This design was run with modified .lib files in place of the original ASAP7 PDK's. Gate delays, capacitances and power were changed (see the excerpt below), so these are not the results of the original ASAP7. The PDK's .lef, .gds and wire RC files are unchanged.

**config.mk**
```make
export PLATFORM = asap7
export DESIGN_NAME = ula_operand_stage
export DESIGN_NICKNAME = d
export VERILOG_FILES = /design/src/rtl/ula_operand_stage.sv
export SDC_FILE = /design/constraint.sdc
export NUM_CORES = 1
export LEC_CHECK = 0
export ABC_CLOCK_PERIOD_IN_PS = 625
export BUFFER_PORTS_ARGS = -buffer_cell BUFx4_ASAP7_75t_R
export CAP_MARGIN = 20
export CORE_AREA = 1 1 8.9 9.1
export CORNER = WC
export CTS_BUF_LIST = BUFx2_ASAP7_75t_R BUFx4_ASAP7_75t_R BUFx8_ASAP7_75t_R
export DETAILED_ROUTE_END_ITERATION = 10
export DIE_AREA = 0 0 9.9 10.1
export GPL_TIMING_DRIVEN = 0
export HOLD_SLACK_MARGIN = 3.0
export PLACE_DENSITY_LB_ADDON = 0.05
export SLEW_MARGIN = 20
export SYNTH_ARGS = -nofsm -noshare
export SYNTH_HDL_FRONTEND = slang
export SYNTH_SLANG_ARGS = --single-unit
export WC_NLDM_LIB_FILES = /design/modified/asap7sc7p5t_AO_RVT_SS_nldm_211120.lib /design/modified/asap7sc7p5t_INVBUF_RVT_SS_nldm_220122.lib /design/modified/asap7sc7p5t_OA_RVT_SS_nldm_211120.lib /design/modified/asap7sc7p5t_SIMPLE_RVT_SS_nldm_211120.lib /design/modified/asap7sc7p5t_SEQ_RVT_SS_nldm_220123.lib
```
**constraint.sdc**
```tcl
# times in ps, capacitances in fF
create_clock -name clk -period 625 [get_ports clk]
set_clock_uncertainty 20 [all_clocks]
set_input_delay 31.25 -clock clk [delete_from_list [all_inputs] [get_ports clk]]
set_output_delay 31.25 -clock clk [all_outputs]
set_load 5 [all_outputs]
```
**src/rtl/ula_operand_stage.sv**
```systemverilog
// ULA operand front-end: collects A, then B with opcode, over one valid/ready
// channel, computes add/sub/and/or in one execute cycle and holds them for the result mux.
module ula_operand_stage #(
    parameter int WIDTH = 4
) (
    input  logic             clk,
    input  logic             rst_n,
    input  logic [WIDTH-1:0] in_data,
    input  logic [1:0]       in_op,
    input  logic             in_valid,
    output logic             in_ready,
    output logic [WIDTH-1:0] res_add,
    output logic [WIDTH-1:0] res_sub,
    output logic [WIDTH-1:0] res_and,
    output logic [WIDTH-1:0] res_or,
    output logic [1:0]       sel,
    output logic             carry,
    output logic             borrow,
    output logic             zero,
    output logic             out_valid,
    input  logic             out_ready
);

    typedef enum logic [1:0] {
        S_A    = 2'd0,
        S_B    = 2'd1,
        S_EXEC = 2'd2,
        S_HOLD = 2'd3
    } state_t;

    state_t           state_q, state_d;
    logic [WIDTH-1:0] a_q, a_d;
    logic [WIDTH-1:0] b_q, b_d;
    logic [1:0]       op_q, op_d;
    logic [WIDTH-1:0] res_add_q, res_add_d;
    logic [WIDTH-1:0] res_sub_q, res_sub_d;
    logic [WIDTH-1:0] res_and_q, res_and_d;
    logic [WIDTH-1:0] res_or_q, res_or_d;
    logic [1:0]       sel_q, sel_d;
    logic             carry_q, carry_d;
    logic             borrow_q, borrow_d;
    logic             zero_q, zero_d;

    logic [WIDTH:0]   sum_ext;
    logic [WIDTH:0]   diff_ext;
    logic [WIDTH-1:0] and_v;
    logic [WIDTH-1:0] or_v;
    logic [WIDTH-1:0] chosen;

    // Handshake outputs come from state alone, so no input reaches them combinationally.
    assign in_ready  = (state_q == S_A) || (state_q == S_B);
    assign out_valid = (state_q == S_HOLD);

    // The top bit of the widened difference is set exactly when A < B.
    assign sum_ext  = {1'b0, a_q} + {1'b0, b_q};
    assign diff_ext = {1'b0, a_q} - {1'b0, b_q};
    assign and_v    = a_q & b_q;
    assign or_v     = a_q | b_q;

    always_comb begin
        // NOTE: every always_comb target gets a default first so no path leaves it unassigned (no latch).
        state_d   = state_q;
        a_d       = a_q;
        b_d       = b_q;
        op_d      = op_q;
        res_add_d = res_add_q;
        res_sub_d = res_sub_q;
        res_and_d = res_and_q;
        res_or_d  = res_or_q;
        sel_d     = sel_q;
        carry_d   = carry_q;
        borrow_d  = borrow_q;
        zero_d    = zero_q;

        unique case (op_q)
            2'b00:   chosen = sum_ext[WIDTH-1:0];
            2'b01:   chosen = diff_ext[WIDTH-1:0];
            2'b10:   chosen = and_v;
            default: chosen = or_v;
        endcase

        unique case (state_q)
            S_A: begin
                if (in_valid) begin
                    a_d     = in_data;
                    state_d = S_B;
                end
            end
            S_B: begin
                if (in_valid) begin
                    b_d     = in_data;
                    op_d    = in_op;
                    state_d = S_EXEC;
                end
            end
            S_EXEC: begin
                res_add_d = sum_ext[WIDTH-1:0];
                res_sub_d = diff_ext[WIDTH-1:0];
                res_and_d = and_v;
                res_or_d  = or_v;
                carry_d   = sum_ext[WIDTH];
                borrow_d  = diff_ext[WIDTH];
                sel_d     = op_q;
                zero_d    = (chosen == '0);
                state_d   = S_HOLD;
            end
            default: begin
                if (out_ready) begin
                    state_d = S_A;
                end
            end
        endcase
    end

    // NOTE: sequential state uses non-blocking assignments so all flops update together at the edge.
    always_ff @(posedge clk or negedge rst_n) begin
        if (!rst_n) begin
            state_q   <= S_A;
            a_q       <= '0;
            b_q       <= '0;
            op_q      <= 2'b00;
            res_add_q <= '0;
            res_sub_q <= '0;
            res_and_q <= '0;
            res_or_q  <= '0;
            sel_q     <= 2'b00;
            carry_q   <= 1'b0;
            borrow_q  <= 1'b0;
            zero_q    <= 1'b0;
        end else begin
            state_q   <= state_d;
            a_q       <= a_d;
            b_q       <= b_d;
            op_q      <= op_d;
            res_add_q <= res_add_d;
            res_sub_q <= res_sub_d;
            res_and_q <= res_and_d;
            res_or_q  <= res_or_d;
            sel_q     <= sel_d;
            carry_q   <= carry_d;
            borrow_q  <= borrow_d;
            zero_q    <= zero_d;
        end
    end

    assign res_add = res_add_q;
    assign res_sub = res_sub_q;
    assign res_and = res_and_q;
    assign res_or  = res_or_q;
    assign sel     = sel_q;
    assign carry   = carry_q;
    assign borrow  = borrow_q;
    assign zero    = zero_q;

endmodule

```
**asap7_excerpts/config.mk**
```make
# Some lines of asap7/config.mk
# The design's config.mk overrides what is set with ?=.
export DONT_USE_CELLS          = *x1p*_ASAP7* *xp*_ASAP7*
export DONT_USE_CELLS          += SDF* ICG*
export IO_PLACER_H             ?= M4
export IO_PLACER_V             ?= M5
export PLACE_DENSITY ?= 0.60
export MIN_ROUTING_LAYER       ?= M2
export MIN_CLK_ROUTING_LAYER   ?= M4
export MAX_ROUTING_LAYER       ?= M7
```
**asap7_excerpts/tech.lef**
```lef
# Some lines of asap7/lef/asap7_tech_1x_201209.lef
LAYER M2
  TYPE ROUTING ;
  DIRECTION HORIZONTAL ;
  WIDTH 0.018 ;
  PITCH 0.045 0.036 ;
END M2
LAYER M3
  TYPE ROUTING ;
  DIRECTION VERTICAL ;
  PITCH 0.036 ;
  WIDTH 0.018 ;
END M3
LAYER M4
  TYPE ROUTING ;
  DIRECTION HORIZONTAL ;
  PITCH 0.048 ;
  WIDTH 0.024 ;
END M4
LAYER M5
  TYPE ROUTING ;
  DIRECTION VERTICAL ;
  PITCH 0.048 ;
  WIDTH 0.024 ;
END M5
LAYER M6
  TYPE ROUTING ;
  DIRECTION HORIZONTAL ;
  PITCH 0.064 ;
  WIDTH 0.032 ;
END M6
LAYER M7
  TYPE ROUTING ;
  DIRECTION VERTICAL ;
  PITCH 0.064 ;
  WIDTH 0.032 ;
  TYPE ROUTING ;
  DIRECTION VERTICAL ;
END M7
# Some lines of asap7/lef/asap7sc7p5t_28_R_1x_220121a.lef
SITE asap7sc7p5t
  CLASS CORE ;
  SIZE 0.054 BY 0.270 ;
END asap7sc7p5t
```
**asap7_excerpts/setRC.tcl**
```tcl
# Some lines of asap7/setRC.tcl
# kohm/um and fF/um, for estimates until the routed wires are extracted.
set_layer_rc -layer M2 -resistance 4.62311E-02 -capacitance 1.84542E-01
set_layer_rc -layer M3 -resistance 3.63251E-02 -capacitance 1.53955E-01
set_layer_rc -layer M4 -resistance 2.03083E-02 -capacitance 1.89434E-01
set_layer_rc -layer M5 -resistance 1.93005E-02 -capacitance 1.71593E-01
set_layer_rc -layer M6 -resistance 1.18619E-02 -capacitance 1.76146E-01
set_layer_rc -layer M7 -resistance 1.25311E-02 -capacitance 1.47030E-01
set_wire_rc -signal -resistance 3.23151E-02 -capacitance 1.73323E-01
set_wire_rc -clock -resistance 5.13971E-02 -capacitance 1.44549E-01
```
**asap7_excerpts/modified/cells.lib**
```liberty
/* modified .lib: these are not the original PDK's values */
/* Excerpt of the modified library that the flow read. Cells: for some kinds of gate, the type with
   the most total area after synthesis (run 1). It also covers part of the worst setup path after
   synthesis (run 1). Delay tables are given for some arcs of that path, cut to the rows and columns
   near its slews and loads. Where several tables fit an arc's edges, the slowest sets its delay;
   tables that set no delay on this path are left out. Further tables are examples, with their first
   few index points only. All files have the units and conditions of the first. Other cells,
   attributes and tables are omitted. */
/* /design/modified/asap7sc7p5t_AO_RVT_SS_nldm_211120.lib (modified) */
library (asap7sc7p5t_AO_RVT_SS_nldm_211120) {
  delay_model : table_lookup;
  capacitive_load_unit (1,ff);
  leakage_power_unit : "1pW";
  time_unit : "1ps";
  voltage_unit : "1V";
  nom_voltage : 0.63;
  lu_table_template (delay_template_7x7_x1) {
    variable_1 : input_net_transition;
    variable_2 : total_output_net_capacitance;
  }
  cell (AO21x1_ASAP7_75t_R) {
    area : 0.08748;
    leakage_power () {
      value : 1723.22;
    }
    pin (Y) {
      direction : output;
      function : "(A1 * A2) + (B)";
      timing () {
        related_pin : "A1";
        timing_sense : positive_unate;
        timing_type : combinational;
        cell_rise (delay_template_7x7_x1) {
          index_1 ("5, 10");
          index_2 ("0.72, 1.44, 2.88");
          values ( \
            "38.0221, 46.113, 61.0195", \
            "39.9678, 48.0635, 62.9678" \
          );
        }
      }
    }
    pin (A1) {
      direction : input;
      capacitance : 0.44762;
    }
    pin (A2) {
      direction : input;
      capacitance : 0.459579;
    }
    pin (B) {
      direction : input;
      capacitance : 0.460353;
    }
  }
}
/* /design/modified/asap7sc7p5t_INVBUF_RVT_SS_nldm_220122.lib (modified) */
library (asap7sc7p5t_INVBUF_RVT_SS_nldm_211120) {
  lu_table_template (delay_template_7x7_x1) {
    variable_1 : input_net_transition;
    variable_2 : total_output_net_capacitance;
  }
  power_lut_template (power_template_7x7_x1) {
    variable_1 : input_transition_time;
    variable_2 : total_output_net_capacitance;
  }
  cell (BUFx3_ASAP7_75t_R) {
    area : 0.08748;
    leakage_power () {
      value : 1725.6;
    }
    pin (Y) {
      direction : output;
      function : "A";
    }
    pin (A) {
      direction : input;
      capacitance : 0.575953;
    }
  }
  cell (BUFx6f_ASAP7_75t_R) {
    area : 0.1458;
    pin (Y) {
      direction : output;
      function : "A";
      timing () {
        related_pin : "A";
        timing_sense : positive_unate;
        timing_type : combinational;
        cell_fall (delay_template_7x7_x1) {
          index_1 ("10, 20");
          index_2 ("2.88, 5.76, 11.52");
          values ( \
            "37.7344, 42.6782, 50.9979", \
            "42.9242, 47.9668, 56.3788" \
          );
        }
      }
    }
    pin (A) {
      direction : input;
      capacitance : 1.09686;
    }
  }
  cell (INVx1_ASAP7_75t_R) {
    area : 0.04374;
    leakage_power () {
      value : 544.512;
    }
    pin (Y) {
      direction : output;
      function : "!A";
      timing () {
        related_pin : "A";
        timing_sense : negative_unate;
        timing_type : combinational;
        cell_rise (delay_template_7x7_x1) {
          index_1 ("20, 40, 80");
          index_2 ("0.72, 1.44, 2.88");
          values ( \
            "14.4495, 19.0274, 27.8498", \
            "19.1593, 25.4849, 35.0605", \
            "25.3934, 34.2014, 47.4278" \
          );
        }
      }
      internal_power () {
        related_pin : "A";
        rise_power (power_template_7x7_x1) {
          index_1 ("5, 10");
          index_2 ("0.72, 1.44, 2.88");
          values ( \
            "0.104507, 0.106121, 0.107268", \
            "0.10152, 0.10382, 0.105171" \
          );
        }
      }
    }
    pin (A) {
      direction : input;
      capacitance : 0.451437;
    }
  }
}
/* /design/modified/asap7sc7p5t_OA_RVT_SS_nldm_211120.lib (modified) */
library (asap7sc7p5t_OA_RVT_SS_nldm_211120) {
  lu_table_template (delay_template_7x7_x1) {
    variable_1 : input_net_transition;
    variable_2 : total_output_net_capacitance;
  }
  cell (OA21x2_ASAP7_75t_R) {
    area : 0.10206;
    leakage_power () {
      value : 1472.45;
    }
    pin (Y) {
      direction : output;
      function : "(A1 * B) + (A2 * B)";
    }
    pin (A1) {
      direction : input;
      capacitance : 0.518135;
    }
    pin (A2) {
      direction : input;
      capacitance : 0.548353;
    }
    pin (B) {
      direction : input;
      capacitance : 0.536924;
    }
  }
  cell (OA31x2_ASAP7_75t_R) {
    area : 0.2187;
    pin (Y) {
      direction : output;
      function : "(A1 * B1) + (A2 * B1) + (A3 * B1)";
      timing () {
        related_pin : "A3";
        timing_sense : positive_unate;
        timing_type : combinational;
        cell_rise (delay_template_7x7_x1) {
          index_1 ("20, 40, 80");
          index_2 ("1.44, 2.88, 5.76");
          values ( \
            "57.7863, 66.4909, 81.3788", \
            "67.2313, 75.8412, 90.6874", \
            "83.2283, 92.1606, 107.218" \
          );
        }
      }
    }
    pin (A1) {
      direction : input;
      capacitance : 0.829362;
    }
    pin (A2) {
      direction : input;
      capacitance : 0.833663;
    }
    pin (A3) {
      direction : input;
      capacitance : 1.01413;
    }
    pin (B1) {
      direction : input;
      capacitance : 0.47082;
    }
  }
}
/* /design/modified/asap7sc7p5t_SIMPLE_RVT_SS_nldm_211120.lib (modified) */
library (asap7sc7p5t_SIMPLE_RVT_SS_nldm_211120) {
  lu_table_template (delay_template_7x7_x1) {
    variable_1 : input_net_transition;
    variable_2 : total_output_net_capacitance;
  }
  power_lut_template (power_template_7x7_x1) {
    variable_1 : input_transition_time;
    variable_2 : total_output_net_capacitance;
  }
  cell (AND3x1_ASAP7_75t_R) {
    area : 0.08748;
    leakage_power () {
      value : 1387.18;
    }
    pin (Y) {
      direction : output;
      function : "(A * B * C)";
    }
    pin (A) {
      direction : input;
      capacitance : 0.488315;
    }
    pin (B) {
      direction : input;
      capacitance : 0.454908;
    }
    pin (C) {
      direction : input;
      capacitance : 0.454205;
    }
  }
  cell (AND4x1_ASAP7_75t_R) {
    area : 0.10206;
    pin (Y) {
      direction : output;
      function : "(A * B * C * D)";
      timing () {
        related_pin : "C";
        timing_sense : positive_unate;
        timing_type : combinational;
        cell_rise (delay_template_7x7_x1) {
          index_1 ("80, 160");
          index_2 ("0.72, 1.44, 2.88");
          values ( \
            "60.5416, 67.6722, 79.6891", \
            "71.9028, 79.306, 91.4703" \
          );
        }
      }
    }
    pin (A) {
      direction : input;
      capacitance : 0.492224;
    }
    pin (B) {
      direction : input;
      capacitance : 0.454737;
    }
    pin (C) {
      direction : input;
      capacitance : 0.451505;
    }
    pin (D) {
      direction : input;
      capacitance : 0.468568;
    }
  }
  cell (FAx1_ASAP7_75t_R) {
    area : 0.20412;
    leakage_power () {
      value : 2184.29;
    }
    pin (CON) {
      direction : output;
      function : "(!A * !B) + (!A * !CI) + (!B * !CI)";
      internal_power () {
        related_pin : "CI";
        when : "(!A * B)";
        rise_power (power_template_7x7_x1) {
          index_1 ("5, 10");
          index_2 ("0.72, 1.44");
          values ( \
            "0.252608, 0.253507", \
            "0.251068, 0.252622" \
          );
        }
      }
    }
    pin (SN) {
      direction : output;
      function : "(A * B * !CI) + (A * !B * CI) + (!A * B * CI) + (!A * !B * !CI)";
      timing () {
        related_pin : "CI";
        timing_sense : positive_unate;
        timing_type : combinational;
        when : "(A * !B)";
        cell_rise (delay_template_7x7_x1) {
          index_1 ("10, 20, 40, 80");
          index_2 ("0.72, 1.44");
          values ( \
            "65.772, 91.3186", \
            "69.6511, 95.1399", \
            "77.754, 103.468", \
            "91.194, 118.798" \
          );
        }
      }
    }
    pin (A) {
      direction : input;
      capacitance : 1.53009;
    }
    pin (B) {
      direction : input;
      capacitance : 1.67419;
    }
    pin (CI) {
      direction : input;
      capacitance : 1.27045;
    }
  }
  cell (NAND2x1_ASAP7_75t_R) {
    area : 0.08748;
    leakage_power () {
      value : 1111.69;
    }
    pin (Y) {
      direction : output;
      function : "(!A) + (!B)";
      timing () {
        related_pin : "A";
        timing_sense : negative_unate;
        timing_type : combinational;
        cell_rise (delay_template_7x7_x1) {
          index_1 ("5, 10, 20");
          index_2 ("0.72, 1.44, 2.88");
          values ( \
            "17.2097, 22.6666, 33.3506", \
            "19.1, 24.6038, 35.3321", \
            "23.1673, 28.6377, 39.3664" \
          );
        }
      }
    }
    pin (A) {
      direction : input;
      capacitance : 0.897152;
    }
    pin (B) {
      direction : input;
      capacitance : 0.896711;
    }
  }
  cell (NOR2x1_ASAP7_75t_R) {
    area : 0.08748;
    leakage_power () {
      value : 1230.8;
    }
    pin (Y) {
      direction : output;
      function : "(!A * !B)";
      timing () {
        related_pin : "A";
        timing_sense : negative_unate;
        timing_type : combinational;
        cell_rise (delay_template_7x7_x1) {
          index_1 ("5, 10");
          index_2 ("0.72, 1.44, 2.88");
          values ( \
            "23.0088, 30.6814, 45.8593", \
            "25.7017, 33.4313, 48.6715" \
          );
        }
      }
    }
    pin (A) {
      direction : input;
      capacitance : 0.893195;
    }
    pin (B) {
      direction : input;
      capacitance : 0.907871;
    }
  }
  cell (OR2x2_ASAP7_75t_R) {
    area : 0.08748;
    pin (Y) {
      direction : output;
      function : "(A) + (B)";
      timing () {
        related_pin : "B";
        timing_sense : positive_unate;
        timing_type : combinational;
        cell_fall (delay_template_7x7_x1) {
          index_1 ("40, 80");
          index_2 ("1.44, 2.88, 5.76");
          values ( \
            "47.288, 52.7406, 61.7346", \
            "57.678, 63.3745, 72.6636" \
          );
        }
      }
    }
    pin (A) {
      direction : input;
      capacitance : 0.463573;
    }
    pin (B) {
      direction : input;
      capacitance : 0.477085;
    }
  }
  cell (OR3x1_ASAP7_75t_R) {
    area : 0.08748;
    leakage_power () {
      value : 1369.98;
    }
    pin (Y) {
      direction : output;
      function : "(A) + (B) + (C)";
    }
    pin (A) {
      direction : input;
      capacitance : 0.538195;
    }
    pin (B) {
      direction : input;
      capacitance : 0.500685;
    }
    pin (C) {
      direction : input;
      capacitance : 0.501196;
    }
  }
  cell (TIEHIx1_ASAP7_75t_R) {
    area : 0.04374;
    leakage_power () {
      value : 0.880246;
    }
    pin (H) {
      direction : output;
      function : "1";
    }
  }
  cell (XNOR2x2_ASAP7_75t_R) {
    area : 0.16038;
    leakage_power () {
      value : 2230.37;
    }
    pin (Y) {
      direction : output;
      function : "(A * B) + (!A * !B)";
      timing () {
        related_pin : "A";
        timing_sense : positive_unate;
        timing_type : combinational;
        when : "B";
        cell_rise (delay_template_7x7_x1) {
          index_1 ("5, 10");
          index_2 ("1.44, 2.88");
          values ( \
            "31.2591, 37.028", \
            "32.5564, 38.3273" \
          );
        }
      }
    }
    pin (A) {
      direction : input;
      capacitance : 0.676643;
    }
    pin (B) {
      direction : input;
      capacitance : 0.644093;
    }
  }
}
/* /design/modified/asap7sc7p5t_SEQ_RVT_SS_nldm_220123.lib (modified) */
library (asap7sc7p5t_SEQ_RVT_SS_nldm_220123) {
  lu_table_template (delay_template_7x7) {
    variable_1 : input_net_transition;
    variable_2 : total_output_net_capacitance;
  }
  power_lut_template (passive_power_template_7x1) {
    variable_1 : input_transition_time;
  }
  cell (DFFASRHQNx1_ASAP7_75t_R) {
    area : 0.37908;
    leakage_power () {
      value : 5005.49;
    }
    pin (QN) {
      direction : output;
      function : "IQN";
      timing () {
        related_pin : "CLK";
        timing_sense : non_unate;
        timing_type : rising_edge;
        cell_fall (delay_template_7x7) {
          index_1 ("5, 10");
          index_2 ("1.44, 2.88, 5.76, 11.52");
          values ( \
            "91.4924, 105.972, 126.933, 160.252", \
            "93.3826, 107.865, 128.812, 162.168" \
          );
        }
      }
    }
    pin (CLK) {
      direction : input;
      capacitance : 0.325487;
      internal_power () {
        when : "(!D * !RESETN * !SETN * !QN)";
        rise_power (passive_power_template_7x1) {
          index_1 ("5, 10");
          values ( \
            "0.303543, 0.301295" \
          );
        }
      }
    }
    pin (D) {
      direction : input;
      capacitance : 0.395858;
    }
    pin (RESETN) {
      direction : input;
      capacitance : 0.528019;
    }
    pin (SETN) {
      direction : input;
      capacitance : 0.769807;
    }
    ff (IQN,IQNN) {
      clear : "!SETN";
      clocked_on : "CLK";
      next_state : "!D";
      preset : "!RESETN";
    }
  }
}
```
# results with the modified .lib
== Yosys cells after proc, flatten, opt, wreduce, memory -nomap -nowiden ==
Index checks and enable logic that the tools add are counted.

* Memory bits (read-only): 0
* Register bits after elaboration: 33
* Bits in latches: 0
* Output and inout bits: 23
* Bits in writable memories: 0
* Memories kept: 0
* Input port bits: 10

* Divide/modulo/power cells: 0
* Shift-type cells: 0
* $lt $le $gt $ge: 0
* Bitwise logic cells: 2
* Multiplexer cells: 5
* Multipliers: 0
* Add/subtract/negate cells: 2
* Reductions and logical operators: 8
* Equal/unequal tests: 7

{| class="wikitable"
|+ Operator list
! operator !! count
|-
| one-hot mux 4 bit (3 select lines) || 1
|-
| equality test 2 bit, second input constant || 3
|-
| 2-to-1 mux 2 bit || 3
|-
| one-hot mux 2 bit (3 select lines) || 1
|-
| adder 4 x 4 -> 5 bit || 1
|-
| subtractor 4 x 4 -> 5 bit || 1
|-
| bitwise AND 4 bit || 1
|-
| equality test 2 x 1 -> 1 bit, second input constant || 2
|-
| zero test 2 bit || 2
|-
| zero test 4 bit || 1
|-
| != test 2 bit, second input constant || 2
|-
| OR 4 bit || 1
|-
| AND reduction 2 bit || 2
|-
| nonzero test 4 bit || 1
|-
| AND reduction 3 bit || 1
|-
| logical OR 1 bit || 1
|}

== Longest topological paths before layout ==
Gate-level depths: netlist (run 1).

* Depth in word-level cells: 3
* Gate-level depth with buffers: 9
* Gate-level depth less buffers: 9

== Least setup slack after synthesis (run 1) ==
No wires, ideal clock.

* Kind: flip-flop to flip-flop
* From: register a_q[0]
* To: register zero_q (netlist: zero)
* Cell stages (with the launch flop): 10
* Period minus slack after synthesis: 660.9 ps
* Library setup time: 37.1 ps
* Slack: -35.9 ps
* Path buffers: 1
* Data arrival time: 603.8 ps
* Cells stage by stage: DFFASRHQNx1 > OR2x2 > BUFx6f > FAx1 > FAx1 > INVx1 > FAx1 > AND4x1 > OA211x2 > OA31x2

* Cells in the longest elaborated chain, start to end: 3
* Elaborated cells on any way between the ends: 6
* Those cells by class: add/sub: 2; mux: 1; bitwise: 2; reduce/logical: 1

{| class="wikitable"
|+ RTL lines
! what !! line !! source
|-
| start, declared || 32 || <nowiki>logic [WIDTH-1:0] a_q, a_d;</nowiki>
|-
| start signal, assigned || 119 || <nowiki>a_q <= '0;</nowiki>
|-
| start signal, assigned || 132 || <nowiki>a_q <= a_d;</nowiki>
|-
| subtractor 4 x 4 -> 5 bit (tied with other cells) || 56 || <nowiki>assign diff_ext = {1'b0, a_q} - {1'b0, b_q};</nowiki>
|-
| one-hot mux 4 bit (3 select lines) * || 75 || <nowiki>unique case (op_q)</nowiki>
|-
| zero test 4 bit * || 104 || <nowiki>zero_d = (chosen == '0);</nowiki>
|-
| end signal, assigned || 142 || <nowiki>zero_q <= zero_d;</nowiki>
|-
| end, declared || 42 || <nowiki>logic zero_q, zero_d;</nowiki>
|}

Every way passes the cells marked *; elsewhere a longest branch is shown, timed or not.
A chain may end at the register's enable or synchronous reset.

== Worst setup path after layout (run 1) ==
Same ends and word-level chain as after synthesis.

== Use of the excerpt's cells after synthesis (run 1) ==
{| class="wikitable"
|+ Instances and area
! library cell !! count !! area of all instances (µm²)
|-
| DFFASRHQNx1 || 32 || 12.131
|-
| INVx1 || 33 || 1.443
|-
| FAx1 || 6 || 1.225
|-
| OA21x2 || 11 || 1.123
|-
| AO21x1 || 12 || 1.050
|-
| AND3x1 || 11 || 0.962
|-
| NOR2x1 || 11 || 0.962
|-
| NAND2x1 || 7 || 0.612
|-
| OR3x1 || 7 || 0.612
|-
| BUFx3 || 6 || 0.525
|-
| BUFx6f || 2 || 0.292
|-
| OA31x2 || 1 || 0.219
|-
| AND4x1 || 2 || 0.204
|-
| XNOR2x2 || 1 || 0.160
|-
| OR2x2 || 1 || 0.087
|-
| TIEHIx1 || 1 || 0.044
|-
| other types (11) || 22 || 2.449
|-
| total || 166 || 24.101
|}

== Worst setup path after synthesis (run 1), arc by arc ==
No wires, ideal clock.

* Kind: flip-flop to flip-flop
* Clock arrival at the launching flip-flop: 0.0 ps

{| class="wikitable"
|+ Arcs
! library cell !! pins !! transitions !! input slew (ps) !! load (fF) !! arc delay (ps)
|-
| DFFASRHQNx1 || CLK -> QN || rise -> fall || 0.0 || 3.27 || 107.0
|-
| OR2x2 || B -> Y || fall -> fall || 65.1 || 1.10 || 52.5
|-
| BUFx6f || A -> Y || fall -> fall || 18.4 || 2.09 || 40.7
|-
| FAx1 || CI -> CON || fall -> rise || 16.3 || 1.27 || 48.6
|-
| FAx1 || CI -> CON || rise -> fall || 101.7 || 0.45 || 53.3
|-
| INVx1 || A -> Y || fall -> rise || 62.3 || 1.27 || 28.5
|-
| FAx1 || CI -> SN || rise -> rise || 33.9 || 1.35 || 97.7
|-
| AND4x1 || C -> Y || rise -> rise || 108.8 || 0.49 || 62.3
|-
| OA211x2 || A2 -> Y || rise -> rise || 23.8 || 1.01 || 58.0
|-
| OA31x2 || A3 -> Y || rise -> rise || 28.2 || 0.40 || 55.4
|}

* Data arrival time: 603.8 ps
* Data required time: 567.9 ps
* Slack: -35.9 ps

# results with the modified .lib
==> results of run 1 <==
## repair_timing
item                                   in CTS  in global routing
hold buffers                               10                  3
setup endpoints to repair                   2                  3
endpoints found under the hold margin      43                  3
setup buffers                               8                  2
pin swaps                                   7                  3
## per-stage QoR
step           power, mW  cell area, µm²  setup WS, ps
6_report           0.448            32.8         -27.5
5_1_grt            0.462            32.8         -53.0
4_1_cts            0.446            32.5         -29.0
3_5_place_dp       0.386            30.4         -82.8
3_3_place_gp       0.384            30.4         -74.1
2_1_floorplan      0.315            25.5         -35.9
## power by group
| part | internal (mW) | switching, mW |
|---|---|---|
| registers | 0.116 | 0.0182 |
| logic | 0.177 | 0.101 |
| clock network | 0.0223 | 0.0128 |
| total | 0.315 | 0.132 |
## per-layer routing
| metal | track usage (%) | vias up |
|---|---|---|
| M5 | 1.68 | 0 |
| M4 | 2.60 | 18 |
| M3 | 12.5 | 80 |
| M7 | 0 | - |
| M6 | 0 | 0 |
| M1 | - | 661 |
| M2 | 12.7 | 955 |
## area by class of cell
class                   instances  area [µm²]  share of cell area (%)
flip-flops and latches         32        12.1                    36.9
multi-input cells              90        9.59                    29.2
repair buffers                 55        5.16                    15.7
well taps                      58        1.69                    5.15
inverters                      34        1.50                    4.57
tie cells                      32        1.40                    4.26
plain buffers                   8       0.744                    2.26
clock buffers                   6       0.539                    1.64
clock inverters                 2      0.0875                   0.266
## flip-flops by register name, summed over array words and instances (netlist names)
register / cells
state_q: 2
res_sub: 4
borrow: 1
res_add: 3
a_q: 4
carry: 1
sel: 2
zero: 1
b_q: 4
res_or: 4
res_and: 4
op_q: 2
## path summary, 6_finish.rpt
kind | startpoint | end | slack (ps) | cells past startpoint
max in group asynchronous | rst_n | state_q[0]$_DFFE_PN0P_ | 519 | 4
min in group asynchronous | rst_n | res_sub[2]$_DFFE_PN0P_ | 23 | 4
setup reg to reg | a_q[0]$_DFFE_PN0P_ | zero$_DFFE_PN0P_ | -27 | 9
hold / removal | in_valid | op_q[0]$_DFFE_PN0P_ | 12 | 4
setup / recovery | a_q[0]$_DFFE_PN0P_ | zero$_DFFE_PN0P_ | -27 | 9
hold reg to reg | res_and[3]$_DFFE_PN0P_ | res_and[3]$_DFFE_PN0P_ | 68 | 1
## worst max-delay path, delay by kind of cell (launching register included)
family | cells | cell delay, ps
adder cells (fa/ha/maj) | 3 | 203
buffers and inverters | 2 | 89
AO/OA/AOI/OAI | 2 | 116
flip-flops | 1 | 110
AND/OR/NAND/NOR | 2 | 87
## synth_stat cells, drive strengths merged
master     count
INV           34
DFFASRHQN     32
AO21          15
NOR2          12
AND3          11
OA21          11
BUF            9
NAND2          8
OR3            7
FA             6
AOI21          5
AND4           3
OA211          3
OAI21          3
AND2           2
OA22           1
OA31           1
OR2            1
TIEHI          1
XNOR2          1
## kinds of logic after synthesis
family                   after synthesis  share of synthesized area (%)
AND/OR/NAND/NOR                       44                           16.7
flip-flops                            32                           50.3
buffers and inverters                 43                           9.92
AO/OA/AOI/OAI                         39                           17.1
adder cells (fa/ha/maj)                6                           5.08
XOR/XNOR                               1                          0.665
other                                  1                          0.181
==> report_table.html, run 1 <==
<table>
<tr><th>Metric</th><th>Value</th></tr>
<tr><th colspan="2">Timing</th></tr>
<tr><td>Worst Slack Setup Final</td><td>-27.5 ps</td></tr>
<tr><td>Final period demand of the worst path</td><td>roughly 650 ps</td></tr>
<tr><td>Finish-stage setup viols</td><td>2</td></tr>
<tr><td>Final critical-path share of the clock period</td><td>104%</td></tr>
<tr><td>Max Clk Rate</td><td>1530 MHz</td></tr>
<tr><td>Slew HR</td><td>53.3%</td></tr>
<tr><td>Final sum of negative setup slack</td><td>-32.7 ps</td></tr>
<tr><td>Final Hold Viols</td><td>0</td></tr>
<tr><td>Worst hold slack after final layout</td><td>11.5 ps</td></tr>
<tr><td>Transition time at the pin with the least slew margin</td><td>149 ps</td></tr>
<tr><td>Unrepaired setup endpoints after global routing</td><td>true</td></tr>
<tr><td>Final max-slew violation count</td><td>0</td></tr>
<tr><th colspan="2">Placement</th></tr>
<tr><td>Placed wire-length estimate</td><td>340 µm</td></tr>
<tr><td>Final RePlAce weighted congestion</td><td>roughly 0.53</td></tr>
<tr><td>Cell count after placement</td><td>287</td></tr>
<tr><td>IO Port Bufs</td><td>32</td></tr>
<tr><th colspan="2">Routing</th></tr>
<tr><td>1st-pass router iterations</td><td>2</td></tr>
<tr><td>Detailed-route wire length</td><td>467 µm</td></tr>
<tr><td>Number of violations reported at the end of detailed-routing iteration 0</td><td>20</td></tr>
<tr><td>Wire length on M4</td><td>roughly 40 µm</td></tr>
<tr><td>Vias per inst</td><td>5.41</td></tr>
<tr><td>Via count of the routed design</td><td>1714</td></tr>
<tr><td>Detailed-route wire length per cell</td><td>1.47 µm</td></tr>
<tr><td>M3 WL</td><td>227 µm</td></tr>
<tr><td>Antenna Violating Nets Remaining</td><td>0</td></tr>
<tr><td>DRC violation count after routing</td><td>0</td></tr>
<tr><td>M2 wire length</td><td>186 µm</td></tr>
<tr><td>Highest routed metal layer</td><td>M5</td></tr>
<tr><th colspan="2">Worst setup path</th></tr>
<tr><td>Crit path DAT</td><td>717 ps</td></tr>
<tr><td>Startpoint Class</td><td>flip-flop</td></tr>
<tr><td>Chain of cells forming the critical path</td><td>BUFx3 &gt; AND2x4 &gt; FAx1 &gt; INVx1 &gt; FAx1 &gt; FAx1 &gt; AND3x1 &gt; OA211x2 &gt; OA31x2</td></tr>
<tr><td>Cell repeated most along the worst path</td><td>FAx1</td></tr>
<tr><td>Critical path fanouts, max</td><td>2</td></tr>
<tr><td>Critical-path cell with the highest stage delay</td><td>FAx1</td></tr>
<tr><td>Type of element capturing the critical path</td><td>flip-flop</td></tr>
<tr><td>Critical path data required time</td><td>689 ps</td></tr>
<tr><td>Kind of critical path</td><td>flip-flop to flip-flop</td></tr>
<tr><td>Critical Path Max Stage Delay</td><td>114 ps</td></tr>
<tr><th colspan="2">CTS</th></tr>
<tr><td>Maximum root-to-sink buffer count</td><td>2</td></tr>
<tr><td>TritonCTS Buffers</td><td>5</td></tr>
<tr><td>Sinks on Clock Net</td><td>32</td></tr>
<tr><td>H-Tree Depth</td><td>2</td></tr>
<tr><td>Source-to-sink clock delay at the later pin of the worst-skew pair</td><td>111 ps</td></tr>
<tr><td>TritonCTS clock tree</td><td>done</td></tr>
<tr><td>Clock transition at the registers of the reported paths</td><td>59 ps</td></tr>
<tr><td>Cell chosen for the clock root</td><td>BUFx2</td></tr>
<tr><th colspan="2">Finish</th></tr>
<tr><td>Net count reported at finish</td><td>274</td></tr>
<tr><td>Layout filler cell count</td><td>330</td></tr>
<tr><td>Commonest non-fill, non-tap cell in the layout</td><td>INVx1</td></tr>
<tr><td>Layout cell share with drive strength beyond 1</td><td>37.1%</td></tr>
<tr><td>Area delta synth-&gt;final</td><td>36.3%</td></tr>
<tr><td>Core Util, Final</td><td>53.6%</td></tr>
<tr><td>Number of antenna diodes</td><td>0</td></tr>
<tr><td>Fin cells</td><td>317</td></tr>
<tr><td>Top library cells by usage in the layout, fill and taps aside</td><td>INVx1 (35), DFFASRHQNx1 (32), TIEHIx1 (32), BUFx4 (32), BUFx2 (18)</td></tr>
<tr><th colspan="2">Yosys</th></tr>
<tr><td>Synth Instances</td><td>166</td></tr>
<tr><td>Yosys cell types</td><td>27</td></tr>
<tr><td>Synth top area share</td><td>around half</td></tr>
<tr><td>Number of warning messages in the yosys log</td><td>1</td></tr>
<tr><td>Netlist area before placement</td><td>~24 µm²</td></tr>
<tr><td>Cells taking the most area after synthesis</td><td>DFFASRHQNx1 (50%), INVx1 (6.0%), FAx1 (5.1%)</td></tr>
<tr><td>Mean post-synth cell area</td><td>0.145 µm²</td></tr>
<tr><td>Share of the yosys chip area belonging to registers</td><td>50.3%</td></tr>
<tr><td>Synthesized flop and latch total</td><td>32</td></tr>
<tr><td>Cell type contributing the most total cell area after synthesis</td><td>DFFASRHQNx1</td></tr>
<tr><th colspan="2">Floorplan</th></tr>
<tr><td>Starting Density</td><td>39.3%</td></tr>
<tr><td>Floorplan row count</td><td>29</td></tr>
<tr><td>Die span in y</td><td>10.1 µm</td></tr>
<tr><td>Area enclosed by the die boundary</td><td>between 90 and 100 µm²</td></tr>
<tr><td>Core Box Area</td><td>61.3 µm²</td></tr>
<tr><td>Count of pins on the block boundary</td><td>33</td></tr>
<tr><td>Die X</td><td>9.90 µm</td></tr>
<tr><th colspan="2">Outcome</th></tr>
<tr><td>Failing checks</td><td>negative setup slack</td></tr>
<tr><td>Result of the run</td><td>complete, but fails checks</td></tr>
<tr><th colspan="2">Global routing</th></tr>
<tr><td>First-pass GRT wire length</td><td>763 µm</td></tr>
<tr><td>Pin count of the biggest net entering global routing</td><td>33</td></tr>
<tr><td>Overflow left after global routing</td><td>0</td></tr>
<tr><td>Vias in the first global route</td><td>about 1700</td></tr>
<tr><td>Total global routing track utilization</td><td>6.03%</td></tr>
<tr><th colspan="2">Pwr</th></tr>
<tr><td>Power density over the cells</td><td>approximately 14000 mW/mm²</td></tr>
<tr><td>Worst supply voltage drop on vdd</td><td>0.00263 V</td></tr>
<tr><td>Leakage power total</td><td>266 nW</td></tr>
<tr><th colspan="2">Hold path</th></tr>
<tr><td>Hold crit path type</td><td>primary input to flip-flop</td></tr>
<tr><th colspan="2">Run</th></tr>
<tr><td>Max-cap violations</td><td>0</td></tr>
</table>
Power figures use the tool's default switching activity.
==> run 2, diff against run 1 <==
--- a/config.mk
+++ b/config.mk
@@ -16,6 +16,7 @@
 export GPL_TIMING_DRIVEN = 0
 export HOLD_SLACK_MARGIN = 3.0
 export PLACE_DENSITY_LB_ADDON = 0.05
+export RECOVER_POWER = 50
 export SLEW_MARGIN = 20
 export SYNTH_ARGS = -nofsm -noshare
 export SYNTH_HDL_FRONTEND = slang
# results with the modified .lib
==> report_table.html, run 2 (synthesized netlist as in run 1, its figures left out) <==
<table>
<tr><th>Metric</th><th>Value</th></tr>
<tr><th colspan="2">Routing</th></tr>
<tr><td>Vias per inst</td><td>5.41 (unchanged)</td></tr>
<tr><td>M2 wire length</td><td>186 µm (unchanged)</td></tr>
<tr><td>DRC violation count after routing</td><td>0 (unchanged)</td></tr>
<tr><td>Highest routed metal layer</td><td>M5 (unchanged)</td></tr>
<tr><td>Number of violations reported at the end of detailed-routing iteration 0</td><td>20 (unchanged)</td></tr>
<tr><td>Detailed-route wire length per cell</td><td>1.47 µm (unchanged)</td></tr>
<tr><td>Antenna Violating Nets Remaining</td><td>0 (unchanged)</td></tr>
<tr><td>Wire length on M4</td><td>40 µm (unchanged)</td></tr>
<tr><td>Via count of the routed design</td><td>1714 (unchanged)</td></tr>
<tr><td>1st-pass router iterations</td><td>2 (unchanged)</td></tr>
<tr><td>M3 WL</td><td>227 µm (unchanged)</td></tr>
<tr><td>Detailed-route wire length</td><td>467 µm (unchanged)</td></tr>
<tr><th colspan="2">Timing</th></tr>
<tr><td>Final period demand of the worst path</td><td>652 ps (unchanged)</td></tr>
<tr><td>Final max-slew violation count</td><td>0 (unchanged)</td></tr>
<tr><td>Unrepaired setup endpoints after global routing</td><td>true (unchanged)</td></tr>
<tr><td>Final critical-path share of the clock period</td><td>104% (unchanged)</td></tr>
<tr><td>Final sum of negative setup slack</td><td>-32.7 ps (unchanged)</td></tr>
<tr><td>Finish-stage setup viols</td><td>2 (unchanged)</td></tr>
<tr><td>Final Hold Viols</td><td>0 (unchanged)</td></tr>
<tr><td>Transition time at the pin with the least slew margin</td><td>250 ps (was 149 ps)</td></tr>
<tr><td>Max Clk Rate</td><td>1530 MHz (unchanged)</td></tr>
<tr><td>Worst Slack Setup Final</td><td>-27.5 ps (unchanged)</td></tr>
<tr><td>Slew HR</td><td>22.0% (was 53.3%)</td></tr>
<tr><th colspan="2">Finish</th></tr>
<tr><td>Number of antenna diodes</td><td>0 (unchanged)</td></tr>
<tr><td>Post-route design area</td><td>32.8 µm² (about the same)</td></tr>
<tr><td>Footprint of the multi-input gates</td><td>9.59 µm² (unchanged)</td></tr>
<tr><td>Area occupied by registers</td><td>12.1 µm² (unchanged)</td></tr>
<tr><td>Layout cell share with drive strength beyond 1</td><td>37.1% (unchanged)</td></tr>
<tr><td>Area delta synth-&gt;final</td><td>35.9% (was 36.3%)</td></tr>
<tr><td>Layout filler cell count</td><td>330 (unchanged)</td></tr>
<tr><td>Net count reported at finish</td><td>274 (unchanged)</td></tr>
<tr><td>Core Util, Final</td><td>53.4% (was 53.6%)</td></tr>
<tr><td>Fin cells</td><td>317 (unchanged)</td></tr>
<tr><td>Top library cells by usage in the layout, fill and taps aside</td><td>INVx1 (35), DFFASRHQNx1 (32), TIEHIx1 (32), BUFx4 (32), BUFx2 (20) (was INVx1 (35), DFFASRHQNx1 (32), TIEHIx1 (32), BUFx4 (32), BUFx2 (18))</td></tr>
<tr><td>Commonest non-fill, non-tap cell in the layout</td><td>INVx1 (unchanged)</td></tr>
<tr><th colspan="2">Pwr</th></tr>
<tr><td>Switching Share</td><td>29.6% (about the same)</td></tr>
<tr><td>Internal power</td><td>315 µW (about the same)</td></tr>
<tr><td>Relative contribution of sequential cells to total power</td><td>30.1% (was 30.0%)</td></tr>
<tr><td>Leakage power total</td><td>265 nW (was 266 nW)</td></tr>
<tr><td>Power density over the cells</td><td>13700 mW/mm² (was 13600 mW/mm²)</td></tr>
<tr><td>Part of the power in the clock network</td><td>7.8% (about the same)</td></tr>
<tr><td>Comb power frac</td><td>62.1% (was 62.2%)</td></tr>
<tr><td>Worst supply voltage drop on vdd</td><td>0.00261 V (was 0.00263 V)</td></tr>
<tr><td>Net Switching</td><td>132 µW (about the same)</td></tr>
<tr><th colspan="2">Global routing</th></tr>
<tr><td>Vias in the first global route</td><td>1691 (unchanged)</td></tr>
<tr><td>Pin count of the biggest net entering global routing</td><td>33 (unchanged)</td></tr>
<tr><td>Overflow left after global routing</td><td>0 (unchanged)</td></tr>
<tr><td>First-pass GRT wire length</td><td>763 µm (unchanged)</td></tr>
<tr><td>Total global routing track utilization</td><td>6.03% (unchanged)</td></tr>
<tr><th colspan="2">CTS</th></tr>
<tr><td>Cell chosen for the clock root</td><td>BUFx2 (unchanged)</td></tr>
<tr><td>TritonCTS clock tree</td><td>done (unchanged)</td></tr>
<tr><td>TritonCTS Buffers</td><td>5 (unchanged)</td></tr>
<tr><td>Source-to-sink clock delay at the later pin of the worst-skew pair</td><td>111 ps (about the same)</td></tr>
<tr><td>H-Tree Depth</td><td>2 (unchanged)</td></tr>
<tr><td>Sinks on Clock Net</td><td>32 (unchanged)</td></tr>
<tr><td>Maximum root-to-sink buffer count</td><td>2 (unchanged)</td></tr>
<tr><td>Clock transition at the registers of the reported paths</td><td>59 ps (about the same)</td></tr>
<tr><th colspan="2">Worst setup path</th></tr>
<tr><td>Critical path data required time</td><td>689 ps (about the same)</td></tr>
<tr><td>Critical path fanouts, max</td><td>2 (unchanged)</td></tr>
<tr><td>Type of element capturing the critical path</td><td>flip-flop (unchanged)</td></tr>
<tr><td>Critical register-to-register path startpoint</td><td>a_q[0]$_DFFE_PN0P_ (unchanged)</td></tr>
<tr><td>Kind of critical path</td><td>flip-flop to flip-flop (unchanged)</td></tr>
<tr><td>Depth of the most critical reg-to-reg path</td><td>9 (unchanged)</td></tr>
<tr><td>Startpoint Class</td><td>flip-flop (unchanged)</td></tr>
<tr><td>Setup slack on the worst flop-to-flop path</td><td>-27 ps (about the same)</td></tr>
<tr><td>Crit path DAT</td><td>717 ps (about the same)</td></tr>
<tr><td>Destination of the worst register-to-register timing path</td><td>zero$_DFFE_PN0P_ (unchanged)</td></tr>
<tr><th colspan="2">Run</th></tr>
<tr><td>Max-cap violations</td><td>0 (unchanged)</td></tr>
<tr><th colspan="2">Hold path</th></tr>
<tr><td>Hold crit path type</td><td>primary input to flip-flop (unchanged)</td></tr>
<tr><td>End point of the worst hold path</td><td>op_q[0]$_DFFE_PN0P_ (unchanged)</td></tr>
<tr><td>Cell depth of the worst hold path</td><td>4 (unchanged)</td></tr>
<tr><td>Worst hold path startpoint</td><td>in_valid (unchanged)</td></tr>
<tr><th colspan="2">Floorplan</th></tr>
<tr><td>Area enclosed by the die boundary</td><td>100 µm² (unchanged)</td></tr>
<tr><td>Die span in y</td><td>10.1 µm (unchanged)</td></tr>
<tr><td>Core Box Area</td><td>61.3 µm² (unchanged)</td></tr>
<tr><td>Starting Density</td><td>39.3% (unchanged)</td></tr>
<tr><td>Floorplan row count</td><td>29 (unchanged)</td></tr>
<tr><td>Die X</td><td>9.90 µm (unchanged)</td></tr>
<tr><td>Count of pins on the block boundary</td><td>33 (unchanged)</td></tr>
<tr><th colspan="2">Outcome</th></tr>
<tr><td>Failing checks</td><td>negative setup slack (unchanged)</td></tr>
<tr><td>Result of the run</td><td>complete, but fails checks (unchanged)</td></tr>
<tr><th colspan="2">Placement</th></tr>
<tr><td>Final RePlAce weighted congestion</td><td>0.526 (unchanged)</td></tr>
<tr><td>Cell area reported after detailed placement</td><td>30.4 µm² (unchanged)</td></tr>
<tr><td>Pre-CTS setup slack</td><td>-82.8 ps (unchanged)</td></tr>
<tr><td>Cell count after placement</td><td>287 (unchanged)</td></tr>
<tr><td>IO Port Bufs</td><td>32 (unchanged)</td></tr>
<tr><td>Placed wire-length estimate</td><td>340 µm (unchanged)</td></tr>
</table>
-- run 2: worst max-delay path, cell delays in order (launching register included) --
cell,delay (ps)
DFFASRHQNx1,110
BUFx3,59
AND2x4,33
FAx1,34
INVx1,30
FAx1,55
FAx1,114
AND3x1,54
OA211x2,59
OA31x2,57
-- run 2: through the flow --
stage,hold WS (ps),power [mW]
6_report,11.5,0.447
5_1_grt,4.48,0.461
4_1_cts,4.40,0.446
3_5_place_dp,63.3,0.386
3_3_place_gp,60.9,0.384
2_1_floorplan,-17.6,0.315
-- run 2: cell type report --
cell class	instances	area share [%]
tap	58	5.16
sequential	32	37.0
clock buffer	6	1.65
tie	32	4.27
timing repair buffer	55	15.5
clock inverter	2	0.267
inverter	34	4.58
buffer	8	2.23
multi-input combinational	90	29.3
-- run 2: metal layers --
layer / GRT usage (%) / vias up
M3: 12.5 / 80
M1: - / 661
M2: 12.7 / 955
M7: 0 / -
M4: 2.60 / 18
M5: 1.68 / 0
M6: 0 / 0
-- run 2: worst max-delay path by stage --
stage | start | end | slack (ps) | depth (start not counted)
2_1_floorplan | a_q[0]$_DFFE_PN0P_ | zero$_DFFE_PN0P_ | -36 | 9
3_3_place_gp | a_q[0]$_DFFE_PN0P_ | zero$_DFFE_PN0P_ | -74 | 9
3_5_place_dp | a_q[0]$_DFFE_PN0P_ | zero$_DFFE_PN0P_ | -83 | 9
4_1_cts | a_q[0]$_DFFE_PN0P_ | zero$_DFFE_PN0P_ | -29 | 9
5_1_grt | a_q[0]$_DFFE_PN0P_ | zero$_DFFE_PN0P_ | -53 | 9
6_report | a_q[0]$_DFFE_PN0P_ | zero$_DFFE_PN0P_ | -27 | 9
-- run 2: power by group through the flow --
stage | clock (mW) | combinational (mW) | sequential [mW]
after global routing | 0.0369 | 0.288 | 0.136
final | 0.0350 | 0.278 | 0.135
after global placement | 0 | 0.245 | 0.139
after CTS | 0.0355 | 0.275 | 0.135
after floorplan | 0 | 0.179 | 0.137
after detailed placement | 0 | 0.246 | 0.140
-- run 2: what timing repair did --
item	CTS	global route
setup endpoints to repair	2	3
endpoints found under the hold margin	43	3
pin swaps	7	3
hold buffers	10	3
setup buffers	8	2
==> run 3, diff against run 2 <==
--- a/config.mk
+++ b/config.mk
@@ -17,6 +17,7 @@
 export HOLD_SLACK_MARGIN = 3.0
 export PLACE_DENSITY_LB_ADDON = 0.05
 export RECOVER_POWER = 50
+export SETUP_SLACK_MARGIN = 30.0
 export SLEW_MARGIN = 20
 export SYNTH_ARGS = -nofsm -noshare
 export SYNTH_HDL_FRONTEND = slang
# results with the modified .lib
==> report_table.html, run 3 (synthesized netlist as in run 1, its figures left out) <==
<table>
<tr><th>Metric</th><th>Value</th></tr>
<tr><th colspan="2">Placement</th></tr>
<tr><td>IO Port Bufs</td><td>32 (unchanged)</td></tr>
<tr><td>Final RePlAce weighted congestion</td><td>0.526 (unchanged)</td></tr>
<tr><td>Placed wire-length estimate</td><td>340 µm (unchanged)</td></tr>
<tr><td>Pre-CTS setup slack</td><td>-82.8 ps (unchanged)</td></tr>
<tr><th colspan="2">Outcome</th></tr>
<tr><td>Failing checks</td><td>negative setup slack (unchanged)</td></tr>
<tr><td>Result of the run</td><td>complete, but fails checks (unchanged)</td></tr>
<tr><th colspan="2">Pwr</th></tr>
<tr><td>Worst supply voltage drop on vdd</td><td>0.00262 V (was 0.00261 V)</td></tr>
<tr><td>Leakage power total</td><td>265 nW (unchanged)</td></tr>
<tr><td>Power density over the cells</td><td>13600 mW/mm² (was 13700 mW/mm²)</td></tr>
<tr><td>Total power</td><td>447 µW (about the same)</td></tr>
<tr><th colspan="2">Finish</th></tr>
<tr><td>Top library cells by usage in the layout, fill and taps aside</td><td>INVx1 (35), DFFASRHQNx1 (32), TIEHIx1 (32), BUFx4 (32), BUFx2 (20) (unchanged)</td></tr>
<tr><td>Commonest non-fill, non-tap cell in the layout</td><td>INVx1 (unchanged)</td></tr>
<tr><td>Layout cell share with drive strength beyond 1</td><td>37.1% (unchanged)</td></tr>
<tr><td>Area delta synth-&gt;final</td><td>35.9% (unchanged)</td></tr>
<tr><td>Net count reported at finish</td><td>274 (unchanged)</td></tr>
<tr><td>Number of antenna diodes</td><td>0 (unchanged)</td></tr>
<tr><th colspan="2">Routing</th></tr>
<tr><td>Number of violations reported at the end of detailed-routing iteration 0</td><td>15 (was 20)</td></tr>
<tr><td>DRC violation count after routing</td><td>0 (unchanged)</td></tr>
<tr><td>Antenna Violating Nets Remaining</td><td>0 (unchanged)</td></tr>
<tr><td>Via count of the routed design</td><td>1723 (was 1714)</td></tr>
<tr><td>Detailed-route wire length</td><td>470 µm (was 467 µm)</td></tr>
<tr><td>1st-pass router iterations</td><td>2 (unchanged)</td></tr>
<tr><td>Vias per inst</td><td>5.44 (was 5.41)</td></tr>
<tr><td>Detailed-route wire length per cell</td><td>1.48 µm (was 1.47 µm)</td></tr>
<tr><th colspan="2">Worst setup path</th></tr>
<tr><td>Critical register-to-register path startpoint</td><td>a_q[0]$_DFFE_PN0P_ (unchanged)</td></tr>
<tr><td>Type of element capturing the critical path</td><td>flip-flop (unchanged)</td></tr>
<tr><td>Crit path DAT</td><td>718 ps (was 717 ps)</td></tr>
<tr><td>Critical path data required time</td><td>689 ps (about the same)</td></tr>
<tr><td>Kind of critical path</td><td>flip-flop to flip-flop (unchanged)</td></tr>
<tr><td>Depth of the most critical reg-to-reg path</td><td>9 (unchanged)</td></tr>
<tr><td>Destination of the worst register-to-register timing path</td><td>zero$_DFFE_PN0P_ (unchanged)</td></tr>
<tr><td>Setup slack on the worst flop-to-flop path</td><td>-29 ps (was -27 ps)</td></tr>
<tr><td>Critical path fanouts, max</td><td>2 (unchanged)</td></tr>
<tr><td>Startpoint Class</td><td>flip-flop (unchanged)</td></tr>
<tr><th colspan="2">Timing</th></tr>
<tr><td>Finish-stage setup viols</td><td>2 (unchanged)</td></tr>
<tr><td>Final max-slew violation count</td><td>0 (unchanged)</td></tr>
<tr><td>Transition time at the pin with the least slew margin</td><td>251 ps (was 250 ps)</td></tr>
<tr><td>Final Hold Viols</td><td>0 (unchanged)</td></tr>
<tr><td>Unrepaired setup endpoints after global routing</td><td>true (unchanged)</td></tr>
<tr><td>Max Clk Rate</td><td>1530 MHz (about the same)</td></tr>
<tr><td>Final critical-path share of the clock period</td><td>105% (was 104%)</td></tr>
<tr><td>Slew HR</td><td>21.7% (was 22.0%)</td></tr>
<tr><td>Final period demand of the worst path</td><td>654 ps (was 652 ps)</td></tr>
<tr><td>Worst Slack Setup Final</td><td>-28.7 ps (was -27.5 ps)</td></tr>
<tr><th colspan="2">Floorplan</th></tr>
<tr><td>Die X</td><td>9.90 µm (unchanged)</td></tr>
<tr><td>Starting Density</td><td>39.3% (unchanged)</td></tr>
<tr><td>Die span in y</td><td>10.1 µm (unchanged)</td></tr>
<tr><td>Area enclosed by the die boundary</td><td>100 µm² (unchanged)</td></tr>
<tr><td>Core Box Area</td><td>61.3 µm² (unchanged)</td></tr>
<tr><td>Floorplan row count</td><td>29 (unchanged)</td></tr>
<tr><td>Count of pins on the block boundary</td><td>33 (unchanged)</td></tr>
<tr><th colspan="2">Global routing</th></tr>
<tr><td>Pin count of the biggest net entering global routing</td><td>33 (unchanged)</td></tr>
<tr><td>Overflow left after global routing</td><td>0 (unchanged)</td></tr>
<tr><td>First-pass GRT wire length</td><td>771 µm (was 763 µm)</td></tr>
<tr><td>Vias in the first global route</td><td>1714 (was 1691)</td></tr>
<tr><td>Total global routing track utilization</td><td>6.09% (was 6.03%)</td></tr>
<tr><th colspan="2">CTS</th></tr>
<tr><td>Cell chosen for the clock root</td><td>BUFx2 (unchanged)</td></tr>
<tr><td>Source-to-sink clock delay at the later pin of the worst-skew pair</td><td>111 ps (about the same)</td></tr>
<tr><td>Sinks on Clock Net</td><td>32 (unchanged)</td></tr>
<tr><td>Maximum root-to-sink buffer count</td><td>2 (unchanged)</td></tr>
<tr><td>H-Tree Depth</td><td>2 (unchanged)</td></tr>
<tr><td>Clock transition at the registers of the reported paths</td><td>59 ps (about the same)</td></tr>
<tr><td>TritonCTS Buffers</td><td>5 (unchanged)</td></tr>
<tr><td>TritonCTS clock tree</td><td>done (unchanged)</td></tr>
<tr><th colspan="2">Hold path</th></tr>
<tr><td>Worst hold path startpoint</td><td>in_data[0] (was in_valid)</td></tr>
<tr><td>Hold crit path type</td><td>primary input to flip-flop (unchanged)</td></tr>
<tr><td>End point of the worst hold path</td><td>a_q[0]$_DFFE_PN0P_ (was op_q[0]$_DFFE_PN0P_)</td></tr>
<tr><td>Cell depth of the worst hold path</td><td>3 (was 4)</td></tr>
<tr><th colspan="2">Run</th></tr>
<tr><td>Max-cap violations</td><td>0 (unchanged)</td></tr>
</table>
## run 3: cell counts in the layout (fill, tap and decap cells not counted)
Identical to the previous run, type by type.
## run 3: timing repair
item                                    4_1_cts  5_1_grt
hold endpoints to repair                     43        3
setup buffers                                10        0
hold buffers                                 10        3
endpoints found under the setup margin        3        3
pin swaps                                     8        1
## run 3: area by class of cell
type                       instances  area, µm²
fill                             329       28.5
sequential                        32       12.1
multi-input combinational         90       9.59
timing repair buffer              55       5.09
tap                               58       1.69
inverter                          34       1.50
tie                               32       1.40
buffer                             8      0.729
clock buffer                       6      0.539
clock inverter                     2     0.0875
## run 3: worst max path at each step
stage	from	slack [ps]	to	depth (start not counted)
floorplan	a_q[0]$_DFFE_PN0P_	-36	zero$_DFFE_PN0P_	9
finish	a_q[0]$_DFFE_PN0P_	-29	zero$_DFFE_PN0P_	9
detailed placement	a_q[0]$_DFFE_PN0P_	-83	zero$_DFFE_PN0P_	9
CTS	a_q[0]$_DFFE_PN0P_	-28	zero$_DFFE_PN0P_	9
global route	a_q[0]$_DFFE_PN0P_	-53	zero$_DFFE_PN0P_	9
global placement	a_q[0]$_DFFE_PN0P_	-74	zero$_DFFE_PN0P_	9
## run 3: power breakdown
group          leakage (nW)  internal (mW)  switching, mW
Combinational           161          0.176          0.102
Clock                  5.43         0.0222         0.0127
Sequential             98.0          0.116         0.0179
## run 3: metrics by stage
stage                     instance area [µm²]  util (%)  TNS, ps  hold slack [ps]  instances
after global placement                   30.4      49.6    -75.3             60.9        287
final                                    32.8      53.4    -34.1             10.5        317
after detailed placement                 30.4      49.6    -91.2             63.3        287
after global routing                     32.8      53.4    -96.2             3.28        317
after CTS                                32.6      53.2    -36.9             4.40        314
after floorplan                          25.5         -    -35.9            -17.6        197
## run 3: worst max-delay path: stages, from the launching register on
cell         delay, ps
DFFASRHQNx1        110
BUFx3               60
AND2x4              33
FAx1                34
INVx1               29
FAx1                55
FAx1               113
AND3x1              54
OA211x2             60
OA31x2              58
## run 3: routing by layer
layer  up-vias  global-route usage [%]  routed length (µm)
M1         661                       -                   -
M2         967                    12.7                 186
M3          77                    12.7                 228
M4          18                    2.60                  42
M5           0                    1.68                  13
M6           0                       0                   0
M7           -                       0                   0
